## src/rtl/frame_stream_reader_pkg.sv

```systemverilog
// Shared types and constants for the frame stream reader: FSM states,
// default frame geometry and the BRAM address width helper.
package frame_stream_pkg;

    localparam int DEFAULT_WIDTH  = 320;
    localparam int DEFAULT_HEIGHT = 240;
    localparam int FRAME_PIXELS   = DEFAULT_WIDTH * DEFAULT_HEIGHT;

    typedef enum logic [1:0] {
        IDLE,
        STREAM,
        DRAIN
    } state_t;

    // A one-pixel frame still needs a one-bit address bus.
    function automatic int addr_width(input int pixels);
        return (pixels > 1) ? $clog2(pixels) : 1;
    endfunction

endpackage

```

## src/rtl/frame_stream_reader_if.sv

```systemverilog
// Valid/ready pixel stream used between the stages of the VGA image path.
interface dstream #(
    parameter int W = 12
);
    logic [W-1:0] data;
    logic         valid;
    logic         ready;

    modport master (output data, output valid, input ready);
    modport slave  (input data, input valid, output ready);
endinterface

```

## src/rtl/frame_stream_reader_stream_fifo2.sv

```systemverilog
// Two-entry first-word-fall-through FIFO; slot0 is always the head entry.
module stream_fifo2 #(
    parameter int W = 12
) (
    input  logic         clk,
    input  logic         reset,
    input  logic         push,
    input  logic [W-1:0] push_data,
    input  logic         pop,
    output logic [W-1:0] head,
    output logic [1:0]   count
);

    logic [W-1:0] slot0;
    logic [W-1:0] slot1;
    logic [1:0]   level;
    logic         do_pop;

    assign do_pop = pop && (level != 2'd0);
    assign head   = slot0;
    assign count  = level;

    // A pop with a simultaneous push keeps the level; the new word lands behind any survivor.
    always_ff @(posedge clk or negedge reset) begin
        if (!reset) begin
            slot0 <= '0;
            slot1 <= '0;
            level <= 2'd0;
        end else begin
            case ({push, do_pop})
                2'b10: begin
                    if (level == 2'd0) begin
                        slot0 <= push_data;
                        level <= 2'd1;
                    end else if (level == 2'd1) begin
                        slot1 <= push_data;
                        level <= 2'd2;
                    end
                end
                2'b01: begin
                    slot0 <= slot1;
                    level <= level - 2'd1;
                end
                2'b11: begin
                    if (level == 2'd1) begin
                        slot0 <= push_data;
                    end else begin
                        slot0 <= slot1;
                        slot1 <= push_data;
                    end
                end
                default: ;
            endcase
        end
    end

endmodule

```

## src/rtl/frame_stream_reader.sv

```systemverilog
// Reads one raster-order frame from a 1-cycle-latency BRAM per start request
// and streams it out with valid/ready flow control.
module frame_stream_reader
    import frame_stream_pkg::*;
#(
    parameter int  W            = 12,
    parameter int  image_width  = DEFAULT_WIDTH,
    parameter int  image_height = DEFAULT_HEIGHT,
    localparam int PIXELS       = image_width * image_height,
    localparam int ADDR_W       = addr_width(PIXELS)
) (
    input  logic              clk,
    input  logic              reset,
    input  logic              start,
    output logic              busy,
    output logic              done,
    output logic [ADDR_W-1:0] bram_addr,
    output logic              bram_en,
    input  logic [W-1:0]      bram_rdata,
    dstream.master            y
);

    localparam logic [ADDR_W-1:0] LAST_ADDR = ADDR_W'(PIXELS - 1);

    state_t       state;
    state_t       state_next;
    logic         inflight;
    logic         pop;
    logic [1:0]   fifo_count;
    logic [W-1:0] fifo_head;
    logic [2:0]   pending;

    stream_fifo2 #(.W(W)) u_fifo (
        .clk       (clk),
        .reset     (reset),
        .push      (inflight),
        .push_data (bram_rdata),
        .pop       (pop),
        .head      (fifo_head),
        .count     (fifo_count)
    );

    assign y.valid = (fifo_count != 2'd0);
    assign y.data  = fifo_head;
    assign pop     = y.valid && y.ready;
    assign busy    = (state != IDLE);

    // Words the buffer must still hold after this edge; reads are only issued while a slot is free.
    assign pending = {1'b0, fifo_count} + {2'b00, inflight} - {2'b00, pop};

    always_comb begin
        state_next = state;
        bram_en    = 1'b0;
        case (state)
            IDLE: begin
                if (start) state_next = STREAM;
            end
            STREAM: begin
                bram_en = (pending < 3'd2);
                if (bram_en && (bram_addr == LAST_ADDR)) state_next = DRAIN;
            end
            DRAIN: begin
                if (pending == 3'd0) state_next = IDLE;
            end
            default: state_next = IDLE;
        endcase
    end

    always_ff @(posedge clk or negedge reset) begin
        if (!reset) begin
            state     <= IDLE;
            bram_addr <= '0;
            inflight  <= 1'b0;
            done      <= 1'b0;
        end else begin
            state    <= state_next;
            inflight <= bram_en;
            done     <= (state == DRAIN) && (state_next == IDLE);
            if ((state == IDLE) && (state_next == STREAM)) begin
                bram_addr <= '0;
            end else if (bram_en) begin
                bram_addr <= bram_addr + ADDR_W'(1);
            end
        end
    end

endmodule

```

## src/flat_wrapper.sv

```systemverilog
// flat-port wrapper written by rule: the top's interface ports become plain ports
module frame_stream_reader_flat import frame_stream_pkg::*;
#(
    parameter int  W            = 12,
    parameter int  image_width  = DEFAULT_WIDTH,
    parameter int  image_height = DEFAULT_HEIGHT,
    localparam int PIXELS       = image_width * image_height,
    localparam int ADDR_W       = addr_width(PIXELS)
)
  (clk, reset, start, busy, done, bram_addr, bram_en, bram_rdata, y_data, y_valid, y_ready);
  dstream #(.W(W)) y_i ();
  input  logic clk;
  input  logic reset;
  input  logic start;
  output logic busy;
  output logic done;
  output logic [ADDR_W-1:0] bram_addr;
  output logic bram_en;
  input  logic [W-1:0] bram_rdata;
  output wire logic [$bits(y_i.data)-1:0] y_data;
  output wire logic [$bits(y_i.valid)-1:0] y_valid;
  input wire logic [$bits(y_i.ready)-1:0] y_ready;
  assign y_data = y_i.data;
  assign y_valid = y_i.valid;
  assign y_i.ready = y_ready;
  frame_stream_reader #(.W(W), .image_width(image_width), .image_height(image_height)) u_core (.clk(clk), .reset(reset), .start(start), .busy(busy), .done(done), .bram_addr(bram_addr), .bram_en(bram_en), .bram_rdata(bram_rdata), .y(y_i));
endmodule
```

## config.mk

```make
export PLATFORM = asap7
export DESIGN_NAME = frame_stream_reader_flat
export DESIGN_NICKNAME = d
export VERILOG_FILES = /design/src/rtl/frame_stream_reader_pkg.sv /design/src/rtl/frame_stream_reader_if.sv /design/src/rtl/frame_stream_reader_stream_fifo2.sv /design/src/rtl/frame_stream_reader.sv /design/src/flat_wrapper.sv
export SDC_FILE = /design/constraint.sdc
export NUM_CORES = 1
export LEC_CHECK = 0
export BUFFER_PORTS_ARGS = -buffer_cell BUFx2_ASAP7_75t_R
export CAP_MARGIN = 20
export CORE_MARGIN = 1.5
export CORE_UTILIZATION = 45
export CORNER = WC
export CTS_BUF_LIST = BUFx16f_ASAP7_75t_R
export DETAILED_ROUTE_END_ITERATION = 16
export GPL_ROUTABILITY_DRIVEN = 0
export PLACE_DENSITY = 0.68
export SLEW_MARGIN = 40
export SYNTH_ARGS = -nofsm -noshare
export SYNTH_HDL_FRONTEND = slang
export SYNTH_SLANG_ARGS = --single-unit
```

## constraint.sdc

```tcl
# times in ps, capacitances in fF
create_clock -name clk -period 406 [get_ports clk]
set_clock_uncertainty 10 [all_clocks]
set_input_delay 81.2 -clock clk [delete_from_list [all_inputs] [get_ports clk]]
set_output_delay 81.2 -clock clk [all_outputs]
set_load 1 [all_outputs]
```

## asap7_excerpts/config.mk

```make
# From asap7/config.mk (excerpt)
# The design's config.mk overrides what is set with ?=.
export DONT_USE_CELLS          = *x1p*_ASAP7* *xp*_ASAP7*
export DONT_USE_CELLS          += SDF* ICG*
export MIN_ROUTING_LAYER       ?= M2
export MIN_CLK_ROUTING_LAYER   ?= M4
export MAX_ROUTING_LAYER       ?= M7
```

## asap7_excerpts/tech.lef

```lef
# From asap7/lef/asap7_tech_1x_201209.lef (excerpt)
LAYER M1
  TYPE ROUTING ;
  DIRECTION VERTICAL ;
  PITCH 0.036 ;
  WIDTH 0.018 ;
END M1
LAYER M2
  TYPE ROUTING ;
  DIRECTION HORIZONTAL ;
  WIDTH 0.018 ;
  PITCH 0.045 0.036 ;
END M2
LAYER M3
  TYPE ROUTING ;
  DIRECTION VERTICAL ;
  PITCH 0.036 ;
  WIDTH 0.018 ;
END M3
LAYER M4
  TYPE ROUTING ;
  DIRECTION HORIZONTAL ;
  PITCH 0.048 ;
  WIDTH 0.024 ;
END M4
LAYER M5
  TYPE ROUTING ;
  DIRECTION VERTICAL ;
  PITCH 0.048 ;
  WIDTH 0.024 ;
END M5
LAYER M6
  TYPE ROUTING ;
  DIRECTION HORIZONTAL ;
  PITCH 0.064 ;
  WIDTH 0.032 ;
END M6
LAYER M7
  TYPE ROUTING ;
  DIRECTION VERTICAL ;
  PITCH 0.064 ;
  WIDTH 0.032 ;
  TYPE ROUTING ;
  DIRECTION VERTICAL ;
END M7
# From asap7/lef/asap7sc7p5t_28_R_1x_220121a.lef (excerpt)
SITE asap7sc7p5t
  CLASS CORE ;
  SIZE 0.054 BY 0.270 ;
END asap7sc7p5t
```

## asap7_excerpts/setRC.tcl

```tcl
# From asap7/setRC.tcl (excerpt)
# kohm/um and fF/um, for estimates until the routed wires are extracted.
set_layer_rc -layer M2 -resistance 4.62311E-02 -capacitance 1.84542E-01
set_layer_rc -layer M3 -resistance 3.63251E-02 -capacitance 1.53955E-01
set_layer_rc -layer M4 -resistance 2.03083E-02 -capacitance 1.89434E-01
set_layer_rc -layer M5 -resistance 1.93005E-02 -capacitance 1.71593E-01
set_layer_rc -layer M6 -resistance 1.18619E-02 -capacitance 1.76146E-01
set_layer_rc -layer M7 -resistance 1.25311E-02 -capacitance 1.47030E-01
set_wire_rc -signal -resistance 3.23151E-02 -capacitance 1.73323E-01
set_wire_rc -clock -resistance 5.13971E-02 -capacitance 1.44549E-01
```

## asap7_excerpts/cells.lib

```liberty
/* Parts of the Liberty data used for synthesis and timing (excerpt, values as in the source).
   Cells: for some kinds of gate, the type with the most instances after synthesis (run 1). Some
   cells of the worst setup path after layout (run 1) are included. Delay tables are given for some
   arcs of that path. Of an arc's conditions, only those that set its delay on the path are kept.
   Further tables are examples, with their first few index points only. All files have the units and
   conditions of the first. Other cells, attributes and tables are omitted. */
/* asap7/lib/NLDM/asap7sc7p5t_AO_RVT_SS_nldm_211120.lib.gz */
library (asap7sc7p5t_AO_RVT_SS_nldm_211120) {
  delay_model : table_lookup;
  capacitive_load_unit (1,ff);
  leakage_power_unit : "1pW";
  time_unit : "1ps";
  voltage_unit : "1V";
  nom_temperature : 100;
  nom_voltage : 0.63;
  operating_conditions (PVT_0P63V_100C) {
    process : 1;
    temperature : 100;
    voltage : 0.63;
  }
  cell (AO21x1_ASAP7_75t_R) {
    area : 0.08748;
    leakage_power () {
      value : 1595.57;
    }
    pin (Y) {
      direction : output;
      function : "(A1 * A2) + (B)";
    }
    pin (A1) {
      direction : input;
      capacitance : 0.514506;
      rise_capacitance : 0.514506;
      fall_capacitance : 0.50706;
    }
    pin (A2) {
      direction : input;
      capacitance : 0.528252;
      rise_capacitance : 0.528014;
      fall_capacitance : 0.528252;
    }
    pin (B) {
      direction : input;
      capacitance : 0.529141;
      rise_capacitance : 0.525341;
      fall_capacitance : 0.529141;
    }
  }
}
/* asap7/lib/NLDM/asap7sc7p5t_INVBUF_RVT_SS_nldm_220122.lib.gz */
library (asap7sc7p5t_INVBUF_RVT_SS_nldm_211120) {
  power_lut_template (power_template_7x7_x1) {
    variable_1 : input_transition_time;
    variable_2 : total_output_net_capacitance;
  }
  cell (INVx1_ASAP7_75t_R) {
    area : 0.04374;
    leakage_power () {
      value : 707.158;
    }
    pin (Y) {
      direction : output;
      function : "!A";
      internal_power () {
        related_pin : "A";
        rise_power (power_template_7x7_x1) {
          index_1 ("5, 10, 20");
          index_2 ("0.72, 1.44");
          values ( \
            "0.0958784, 0.0973585", \
            "0.0931376, 0.0952473", \
            "0.0899971, 0.0914557" \
          );
        }
      }
    }
    pin (A) {
      direction : input;
      capacitance : 0.578766;
      rise_capacitance : 0.578766;
      fall_capacitance : 0.578112;
    }
  }
}
/* asap7/lib/NLDM/asap7sc7p5t_OA_RVT_SS_nldm_211120.lib.gz */
library (asap7sc7p5t_OA_RVT_SS_nldm_211120) {
  cell (OA21x2_ASAP7_75t_R) {
    area : 0.10206;
    leakage_power () {
      value : 2495.68;
    }
    pin (Y) {
      direction : output;
      function : "(A1 * B) + (A2 * B)";
    }
    pin (A1) {
      direction : input;
      capacitance : 0.513005;
      rise_capacitance : 0.508331;
      fall_capacitance : 0.513005;
    }
    pin (A2) {
      direction : input;
      capacitance : 0.542924;
      rise_capacitance : 0.542924;
      fall_capacitance : 0.542145;
    }
    pin (B) {
      direction : input;
      capacitance : 0.531608;
      rise_capacitance : 0.531608;
      fall_capacitance : 0.525547;
    }
  }
}
/* asap7/lib/NLDM/asap7sc7p5t_SEQ_RVT_SS_nldm_220123.lib */
library (asap7sc7p5t_SEQ_RVT_SS_nldm_220123) {
  lu_table_template (delay_template_7x7) {
    variable_1 : input_net_transition;
    variable_2 : total_output_net_capacitance;
  }
  power_lut_template (passive_power_template_7x1) {
    variable_1 : input_transition_time;
  }
  cell (DFFASRHQNx1_ASAP7_75t_R) {
    area : 0.37908;
    leakage_power () {
      value : 4004.39;
    }
    pin (QN) {
      direction : output;
      function : "IQN";
      timing () {
        related_pin : "CLK";
        timing_sense : non_unate;
        timing_type : rising_edge;
        cell_fall (delay_template_7x7) {
          index_1 ("5, 10, 20, 40, 80, 160, 320");
          index_2 ("0.72, 1.44, 2.88, 5.76, 11.52, 23.04, 46.08");
          values ( \
            "80.3453, 89.6984, 103.894, 124.444, 157.11, 215.258, 327.35", \
            "82.1774, 91.5516, 105.75, 126.286, 158.988, 217.08, 329.112", \
            "85.879, 95.2297, 109.433, 129.978, 162.66, 220.817, 332.963", \
            "92.7843, 102.134, 116.347, 136.878, 169.595, 227.733, 339.94", \
            "103.8, 113.186, 127.4, 147.952, 180.674, 238.76, 350.848", \
            "119.48, 128.851, 143.06, 163.615, 196.357, 254.443, 366.515", \
            "141.763, 151.05, 165.217, 185.76, 218.484, 276.574, 388.898" \
          );
        }
      }
    }
    pin (CLK) {
      direction : input;
      capacitance : 0.433982;
      rise_capacitance : 0.433982;
      fall_capacitance : 0.433396;
      internal_power () {
        when : "(!D * !RESETN * !SETN * !QN)";
        rise_power (passive_power_template_7x1) {
          index_1 ("5, 10, 20");
          values ( \
            "0.212268, 0.210696, 0.208206" \
          );
        }
      }
    }
    pin (D) {
      direction : input;
      capacitance : 0.527811;
      rise_capacitance : 0.527811;
      fall_capacitance : 0.521693;
    }
    pin (RESETN) {
      direction : input;
      capacitance : 0.704025;
      rise_capacitance : 0.704025;
      fall_capacitance : 0.701066;
    }
    pin (SETN) {
      direction : input;
      capacitance : 1.02641;
      rise_capacitance : 1.02641;
      fall_capacitance : 1.0259;
    }
    ff (IQN,IQNN) {
      clear : "!SETN";
      clocked_on : "CLK";
      next_state : "!D";
      preset : "!RESETN";
    }
  }
}
/* asap7/lib/NLDM/asap7sc7p5t_SIMPLE_RVT_SS_nldm_211120.lib.gz */
library (asap7sc7p5t_SIMPLE_RVT_SS_nldm_211120) {
  lu_table_template (delay_template_7x7_x1) {
    variable_1 : input_net_transition;
    variable_2 : total_output_net_capacitance;
  }
  cell (NAND2x1_ASAP7_75t_R) {
    area : 0.08748;
    leakage_power () {
      value : 1019.9;
    }
    pin (Y) {
      direction : output;
      function : "(!A) + (!B)";
    }
    pin (A) {
      direction : input;
      capacitance : 0.924899;
      rise_capacitance : 0.924899;
      fall_capacitance : 0.89242;
    }
    pin (B) {
      direction : input;
      capacitance : 0.924444;
      rise_capacitance : 0.924352;
      fall_capacitance : 0.924444;
    }
  }
  cell (OR4x1_ASAP7_75t_R) {
    area : 0.10206;
    pin (Y) {
      direction : output;
      function : "(A) + (B) + (C) + (D)";
      timing () {
        related_pin : "C";
        timing_sense : positive_unate;
        timing_type : combinational;
        cell_fall (delay_template_7x7_x1) {
          index_1 ("5, 10, 20, 40, 80, 160, 320");
          index_2 ("0.72, 1.44, 2.88, 5.76, 11.52, 23.04, 46.08");
          values ( \
            "55.8305, 62.1563, 72.2673, 88.9718, 118.536, 174.891, 286.385", \
            "56.8317, 63.1459, 73.2411, 89.9646, 119.531, 175.885, 287.384", \
            "58.7006, 65.0076, 75.1061, 91.827, 121.428, 177.756, 289.253", \
            "62.1578, 68.4598, 78.5703, 95.2756, 124.853, 181.19, 292.716", \
            "68.5641, 74.97, 85.1382, 101.969, 131.607, 187.915, 299.43", \
            "77.4539, 84.1589, 94.863, 112.248, 142.525, 199.155, 310.546", \
            "92.0786, 99.2649, 110.555, 128.498, 159.276, 216.44, 328.729" \
          );
        }
      }
    }
    pin (A) {
      direction : input;
      capacitance : 0.553988;
      rise_capacitance : 0.553988;
      fall_capacitance : 0.55117;
    }
    pin (B) {
      direction : input;
      capacitance : 0.50988;
      rise_capacitance : 0.503481;
      fall_capacitance : 0.50988;
    }
    pin (C) {
      direction : input;
      capacitance : 0.505853;
      rise_capacitance : 0.497947;
      fall_capacitance : 0.505853;
    }
    pin (D) {
      direction : input;
      capacitance : 0.524946;
      rise_capacitance : 0.515291;
      fall_capacitance : 0.524946;
    }
  }
  cell (XNOR2x1_ASAP7_75t_R) {
    area : 0.17496;
    pin (Y) {
      direction : output;
      function : "(A * B) + (!A * !B)";
      timing () {
        related_pin : "B";
        timing_sense : negative_unate;
        timing_type : combinational;
        when : "!A";
        cell_rise (delay_template_7x7_x1) {
          index_1 ("5, 10, 20, 40, 80, 160, 320");
          index_2 ("0.72, 1.44, 2.88, 5.76, 11.52, 23.04, 46.08");
          values ( \
            "14.7388, 19.4558, 28.696, 46.9936, 83.4656, 156.255, 301.836", \
            "16.0648, 20.7886, 30.0846, 48.3892, 84.8596, 157.716, 303.252", \
            "18.6137, 23.3377, 32.6307, 50.9485, 87.4187, 160.209, 305.742", \
            "22.6811, 28.1263, 37.6479, 56.0862, 92.6473, 165.381, 310.882", \
            "28.1517, 34.8393, 46.4189, 66.2079, 102.768, 175.481, 321.024", \
            "35.5473, 43.8451, 58.4673, 82.4853, 123.197, 195.044, 341.561", \
            "45.4114, 56.3098, 74.9241, 105.14, 154.272, 236.759, 383.023" \
          );
        }
      }
    }
    pin (A) {
      direction : input;
      capacitance : 1.3931;
      rise_capacitance : 1.38115;
      fall_capacitance : 1.3931;
    }
    pin (B) {
      direction : input;
      capacitance : 1.40192;
      rise_capacitance : 1.39616;
      fall_capacitance : 1.40192;
    }
  }
}
```

* Cells and area after synthesis (run 1), for the excerpt's cell types
Cells by type:
- INVx1 | number 48, area 2.100 um2
- DFFASRHQNx1 | number 47, area 17.817 um2
- NAND2x1 | number 21, area 1.837 um2
- OA21x2 | number 16, area 1.633 um2
- AO21x1 | number 14, area 1.225 um2
- XNOR2x1 | number 4, area 0.700 um2
- OR4x1 | number 2, area 0.204 um2
- other types (24) | number 109, area 11.649 um2
- all cells | number 261, area 37.164 um2

* Cell delays on the worst setup path of the routed design (run 1)
With extracted wires. A load is pins plus wire; the timer also models wire resistance, so a delay can differ from the table's value at that load.
Start of the path: path kind register to register, launch clock arrival 56.3 ps
Arcs:
- DFFASRHQNx1 | pins CLK to QN, edges rise to fall, wire delay to the input 0.0 ps, input slew 16.6 ps, fanout 2, output load 1.09 fF, cell delay 89.5 ps, output arrival 145.8 ps
- OR5x1 | pins E to Y, edges fall to fall, wire delay to the input 0.1 ps, input slew 39.5 ps, fanout 4, output load 2.50 fF, cell delay 91.8 ps, output arrival 237.7 ps
- OR5x1 | pins A to Y, edges fall to fall, wire delay to the input 0.4 ps, input slew 45.9 ps, fanout 4, output load 2.46 fF, cell delay 81.2 ps, output arrival 319.3 ps
- OR4x1 | pins C to Y, edges fall to fall, wire delay to the input 0.4 ps, input slew 45.7 ps, fanout 1, output load 1.46 fF, cell delay 69.5 ps, output arrival 389.1 ps
- XNOR2x1 | pins B to Y, edges fall to rise, wire delay to the input 0.1 ps, input slew 30.3 ps, fanout 1, output load 1.02 fF, cell delay 22.8 ps, output arrival 412.1 ps
- AND2x4 | pins A to Y, edges rise to rise, wire delay to the input 0.1 ps, input slew 28.8 ps, fanout 1, output load 0.60 fF, cell delay 29.1 ps, output arrival 441.2 ps
At the end point: arrival 441.2 ps, data required time 420.5 ps, setup slack -20.7 ps

==> results of run 1 <==
==> power by group <==
group,leakage (nW),internal (mW),switching [mW]
combinational,299,0.153,0.141
sequential,121,0.167,0.0318
clock,39.3,0.0692,0.0435
==> sequential cells by signal (all words and copies together), names as in the netlist <==
register / flops
u_core.u_fifo.slot1: 12
u_core.u_fifo.count: 2
u_core.state: 2
u_core.bram_addr: 17
u_core.inflight: 1
u_core.done: 1
u_core.u_fifo.head: 12
==> stage by stage <==
| stage | total power [mW] | cells | hold slack (ps) | util, % | setup slack, ps |
|---|---|---|---|---|---|
| after floorplan | 0.413 | 307 | 43.0 | - | -26.6 |
| after global placement | 0.479 | 433 | 95.7 | 56.3 | -11.0 |
| after detailed placement | 0.484 | 433 | 97.3 | 56.3 | -16.6 |
| after CTS | 0.605 | 443 | 43.6 | 58.9 | -20.1 |
| after global routing | 0.631 | 446 | 46.5 | 59.5 | -29.9 |
| final | 0.605 | 446 | 42.0 | 59.5 | -20.7 |
==> kinds of logic (layout without fill, tap and decap cells) <==
family	Yosys count	count (layout)
compound gates	68	68
buf+inv	66	139
xor+xnor	6	6
simple gates	73	73
flops	47	47
other cells	1	47
==> cell usage in the layout (no fill, tap or decap) <==
cell | Yosys | routed
AND4x1 | 1 | 1
NOR2x2 | 0 | 1
TIEHIx1 | 1 | 47
AO22x1 | 12 | 12
INVx1 | 48 | 46
OR4x1 | 2 | 2
OR5x2 | 2 | 2
AND5x2 | 0 | 1
OAI21x1 | 9 | 9
OR2x6 | 1 | 1
INVx2 | 2 | 5
NAND2x1 | 21 | 21
INVx4 | 0 | 1
INVx5 | 0 | 1
AND2x2 | 6 | 6
XNOR2x2 | 2 | 2
OA21x2 | 16 | 16
AND3x1 | 12 | 12
OR5x1 | 2 | 2
BUFx6f | 2 | 4
AOI22x1 | 12 | 12
NOR2x1 | 2 | 1
OR4x2 | 3 | 3
AO32x1 | 1 | 1
XNOR2x1 | 4 | 4
OR3x1 | 11 | 11
BUFx3 | 4 | 4
BUFx2 | 9 | 73
DFFASRHQNx1 | 47 | 47
OA211x2 | 4 | 4
OR2x2 | 8 | 8
AO21x1 | 14 | 14
BUFx16f | 0 | 5
AND2x4 | 1 | 1
==> synthesized netlist by cell type (all sizes together) (6+ instances only) <==
master / instances / area share (%)
OAI21: 9 / 2.8
AO21: 14 / 3.3
AOI22: 12 / 4.7
OR3: 11 / 2.6
BUF: 16 / 3.8
AND2: 7 / 1.8
AO22: 12 / 4.2
NAND2: 21 / 4.9
OA21: 16 / 4.4
AND3: 12 / 2.8
OR2: 9 / 2.4
INV: 50 / 6.0
DFFASRHQN: 47 / 48
XNOR2: 6 / 2.7
==> worst max-delay path: stages (launching register included) <==
cell	delay, ps
DFFASRHQNx1	89
OR5x1	92
OR5x1	81
OR4x1	69
XNOR2x1	23
AND2x4	29
==> area by class of cell <==
| class | count | area share [%] |
|---|---|---|
| flip-flops and latches | 47 | 37.1 |
| multi-input cells | 147 | 33.1 |
| repair buffers | 81 | 13.0 |
| inverters | 50 | 4.67 |
| tie cells | 47 | 4.28 |
| well taps | 66 | 4.00 |
| clock buffers | 5 | 3.34 |
| clock inverters | 3 | 0.516 |
==> metal layers <==
metal  up-vias  share of wire [%]
M5           0                3.6
M3         162                 52
M2        1498                 35
M4          29                9.6
M6           0                  0
M1        1047                  -
M7           -                  0
==> path summary, 6_finish.rpt <==
check,start,endpoint,slack [ps],cells after the start
min in group clk,bram_rdata[6],u_core.u_fifo.head[6]$_DFFE_PN0P_,51,2
max in group asynchronous,reset,u_core.bram_addr[11]$_DFFE_PN0P_,227,2
hold / removal,reset,u_core.u_fifo.slot1[8]$_DFFE_PN0P_,42,1
setup / recovery,u_core.bram_addr[2]$_DFFE_PN0P_,u_core.bram_addr[11]$_DFFE_PN0P_,-21,5
hold reg to reg,u_core.u_fifo.head[9]$_DFFE_PN0P_,u_core.u_fifo.head[9]$_DFFE_PN0P_,97,2
setup reg to reg,u_core.bram_addr[2]$_DFFE_PN0P_,u_core.bram_addr[11]$_DFFE_PN0P_,-21,5
==> what timing repair did <==
item	in CTS	in global routing
endpoints found under the setup margin	8	22
setup buffers	2	3
gates resized for setup	2	4
pin swaps	3	6
==> results.txt, run 1 <==
Post-Syn Area: 37.2 um2
Sequential share of the synthesized area: 47.9%
DRT iter0 DRCs: 81
Clock Path Buffers: 2
Critical path class: reg -> reg
M4 wire len: 72 um
Max Cap Viol: 0
First-pass GRT wire length: 1.26 mm
Slew HR: 49.8%
Register area: 17.8 um2
Fmax: 2340 MHz
Syn Area/Cell: 0.142 um2
Grt ovf: 0
Critical path arrival: 441 ps
Multi-input logic area: 15.9 um2
Final nets: 395
DRT Wirelength: 753 um
M2 GRT Util: 13.9%
Cell area after layout: 48.1 um2
# IOs: 49
M2 WL: 262 um
Synth warn: 1
H-tree levels: 2
Global Route M3 Usage: 13.4%
Worst EP required: 421 ps
#FFs+latches synth: 47
Ys async rst share: 100%
Final setup vio count: 9
Via density: 6.13
Clk root buf: BUFx16f
DP Area: 45.5 um2
Complex-gate fraction of the synthesized area: 21.0%
Fin worst setup slack: -20.7 ps
Final-layout fill cell count: 448
Pin count of the biggest net entering global routing: 27
Vias in the first global route: 2632
RSZ-0062 raised after global routing: yes
Slew @ Worst Pin: 161 ps
CP max FO: 4
CTS Buf Count: 5
Port Buffers: 48
Peak supply drop: 3.75 mV
Final hold vios: 0
Routed M3 length: 389 um
Power per cell area: 12600 nW/um2
Clk Latency, worst-skew pair: 56 ps
Residual DRC: 0
Via count: 2736
P_leak: 459 nW
DR WL/cell: 1.69 um
Most used DFF post-synth: DFFASRHQNx1
Final Max Tran Viols: 0
Xor and xnor area share after synthesis: 2.75%
Most used routing layer in global routing: M2
Final ANT Viol Nets: 0
Status: finished with violations
Hold-fix buffer count after cts: 0
Critical Path Sink Type: register
Share of layout cells above drive strength 1: 36.3%
Core area: 80.8 um2
Fin crit period: 427 ps
CTS tree: built
HPWL after detailed placement: 564 um
Tcrit/Tclk final: 105%
Syn Inst Count: 261
Setup crit start kind: register
Simple logic cell fraction of the synthesized area: 18.4%
Die Span Y: 12.1 um
Die area: 146 um2
Area growth, synth to finish: 29.3%
Effective utilization at floorplan: 46.0%
GR Layer Usage M4: 2.04%
Failing checks: setup timing
Tot GR Track Use: 6.48%
Post-synthesis adder-cell area fraction: 0%
Cell variety after synth: 31
Die width: 12.1 um
Clock Sinks: 47
Antenna cells: 0
First drt pass iteration count: 2
Worst-path clk slew: 18 ps
Setup_tns: -115 ps
Min-Delay Path Class: in -> async
Num rows: 33
Main combinational cell family by area after synthesis: compound AO/OA/AOI/OAI gates
(Power assumes the default switching activity.)
==> run 2: changes to the inputs <==
==> constraint.sdc (replaced) <==
# times in ps, capacitances in fF
create_clock -name clk -period 406 [get_ports clk]
set_clock_uncertainty 10 [all_clocks]
set_input_delay 20.3 -clock clk [delete_from_list [all_inputs] [get_ports clk]]
set_output_delay 20.3 -clock clk [all_outputs]
set_load 1 [all_outputs]
==> run 2 against run 1 <==
Effect of this change: the run still ends with setup timing unresolved; count of clock-buffer cells in the layout did not move; fmax shrank 0.71%; routed wire length increased by 2.4%; largest power group unchanged; highest routed layer unchanged.
==> results.txt, run 2 (synthesis gave the netlist of run 1 again) <==
Antenna cells: 0
Clk pwr share: 18.4%
Clock Path Buffers: 2
Status: finished with violations
Reg with most FFs: u_core.bram_addr
Final Non-Filler Cells: 463
Die width: 12.1 um
Fin crit period: 430 ps
CTS Buf Count: 5
Setup crit start kind: register
Finished Core Util: 60.8%
DRT Wirelength: 771 um
Power per cell area: 12400 nW/um2
Net switching power: 0.216 mW
CTS tree: built
R2R setup slack: -24 ps
Sequential share of power: 32.5%
Via density: 6.01
Cell Chain, Critical Path: OR5x1, OR5x1, OR4x1, XNOR2x1, AND2x4
H-tree levels: 2
Final setup vio count: 9
Die area: 146 um2
Final ANT Viol Nets: 0
Sw Share: 35.6%
Tcrit/Tclk final: 106%
Cell area after layout: 49.1 um2
HPWL after detailed placement: 559 um
FF-to-FF Start: u_core.bram_addr[2]$_DFFE_PN0P_
Final hold vios: 0
CP top delay family: simple AND/OR/NAND/NOR gates
Final nets: 412
Comb power frac: 49.1%
Tot GR Track Use: 6.65%
Most common cell on crit path: OR5x1
Internal: 0.392 mW
Final hold slack: 15.0 ps
Commonest non-fill, non-tap cell in the layout: BUFx2
Num rows: 33
DR WL/cell: 1.67 um
Share of layout cells above drive strength 1: 38.5%
Via count: 2782
Final-layout fill cell count: 453
Largest stage delay, worst path: 93 ps
Slowest cell on crit path: OR5x1
Worst EP required: 421 ps
RSZ-0062 raised after global routing: yes
Pin count of the biggest net entering global routing: 33
Fmax: 2330 MHz
Port Buffers: 48
Placed insts: 434
Setup_tns: -135 ps
RR Endpoint: u_core.bram_addr[11]$_DFFE_PN0P_
Final Max Tran Viols: 0
Clk root buf: BUFx16f
Multi-input logic area: 15.8 um2
Core area: 80.8 um2
DRT iter0 DRCs: 71
Clk Latency, worst-skew pair: 57 ps
Worst-path clk slew: 18 ps
Clock Sinks: 47
First-pass GRT wire length: 1.29 mm
# IOs: 49
P_leak: 475 nW
Residual DRC: 0
Peak supply drop: 4.43 mV
CP max FO: 4
First drt pass iteration count: 2
Fin worst setup slack: -23.7 ps
DP Area: 45.5 um2
Critical path class: reg -> reg
Area growth, synth to finish: 32.2%
Failing checks: setup timing
Vias in the first global route: 2691
Effective utilization at floorplan: 46.0%
Grt ovf: 0
Register area: 17.8 um2
Die Span Y: 12.1 um
Max FFs per register: 17
Slew @ Worst Pin: 130 ps
Worst r2r path cells: 5
Critical path arrival: 445 ps
Buf+Inv Stages, Crit Path: 0
Slew HR: 59.4%
Critical Path Sink Type: register
Max Cap Viol: 0
Most frequent cells in the layout: BUFx2 (92), INVx1 (47), DFFASRHQNx1 (47), TIEHIx1 (47), NAND2x1 (21)
Min-Delay Path Class: in -> async
-- run 2: area by class of cell --
class | instances | share of cell area [%]
clock inverters | 3 | 0.475
multi-input cells | 147 | 32.1
flip-flops and latches | 47 | 36.3
tie cells | 47 | 4.18
well taps | 66 | 3.92
repair buffers | 98 | 15.2
clock buffers | 5 | 3.26
inverters | 50 | 4.54
-- run 2: repair_timing --
action	in CTS	in global routing
endpoints found under the setup margin	9	10
pin swaps	0	2
hold buffers	14	0
gates cloned	0	0
gates resized for setup	3	3
hold endpoints to repair	27	0
setup buffers	2	5
-- run 2: stage by stage --
| step | worst slack, ps | power [mW] |
|---|---|---|
| after detailed placement | -16.9 | 0.485 |
| after CTS | -21.6 | 0.606 |
| final | -23.7 | 0.609 |
| after floorplan | -26.6 | 0.413 |
| after global placement | -12.9 | 0.481 |
| after global routing | -34.8 | 0.635 |
-- run 2: how the worst max path moves through the flow --
stage | endpoint | slack [ps] | from | cells past startpoint
4_1_cts | u_core.bram_addr[11]$_DFFE_PN0P_ | -22 | u_core.bram_addr[2]$_DFFE_PN0P_ | 5
3_3_place_gp | u_core.bram_addr[11]$_DFFE_PN0P_ | -13 | u_core.bram_addr[2]$_DFFE_PN0P_ | 5
2_1_floorplan | u_core.bram_addr[11]$_DFFE_PN0P_ | -27 | u_core.bram_addr[2]$_DFFE_PN0P_ | 5
6_report | u_core.bram_addr[11]$_DFFE_PN0P_ | -24 | u_core.bram_addr[2]$_DFFE_PN0P_ | 5
3_5_place_dp | u_core.bram_addr[11]$_DFFE_PN0P_ | -17 | u_core.bram_addr[2]$_DFFE_PN0P_ | 5
5_1_grt | u_core.bram_addr[11]$_DFFE_PN0P_ | -35 | u_core.bram_addr[7]$_DFFE_PN0P_ | 5
-- run 2: metal layers --
metal / vias up / wire [um] / track usage (%)
M4: 32 / 66 / 2.23
M1: 1080 / - / -
M5: 0 / 31 / 2.16
M3: 155 / 394 / 14.0
M6: 0 / 0 / 0
M2: 1515 / 278 / 14.0
M7: - / 0 / 0
-- run 2: worst register-to-register path, stage delays in order, from the launching register on --
cell and delay (ps):
DFFASRHQNx1 91, OR5x1 93, OR5x1 82, OR4x1 70, XNOR2x1 23, AND2x4 29
-- run 2: power groups by stage --
| stage | registers (mW) | clock network [mW] | logic, mW |
|---|---|---|---|
| global route | 0.201 | 0.117 | 0.317 |
| finish | 0.198 | 0.112 | 0.299 |
| global placement | 0.199 | 0 | 0.282 |
| CTS | 0.198 | 0.113 | 0.294 |
| floorplan | 0.205 | 0 | 0.208 |
| detailed placement | 0.200 | 0 | 0.285 |
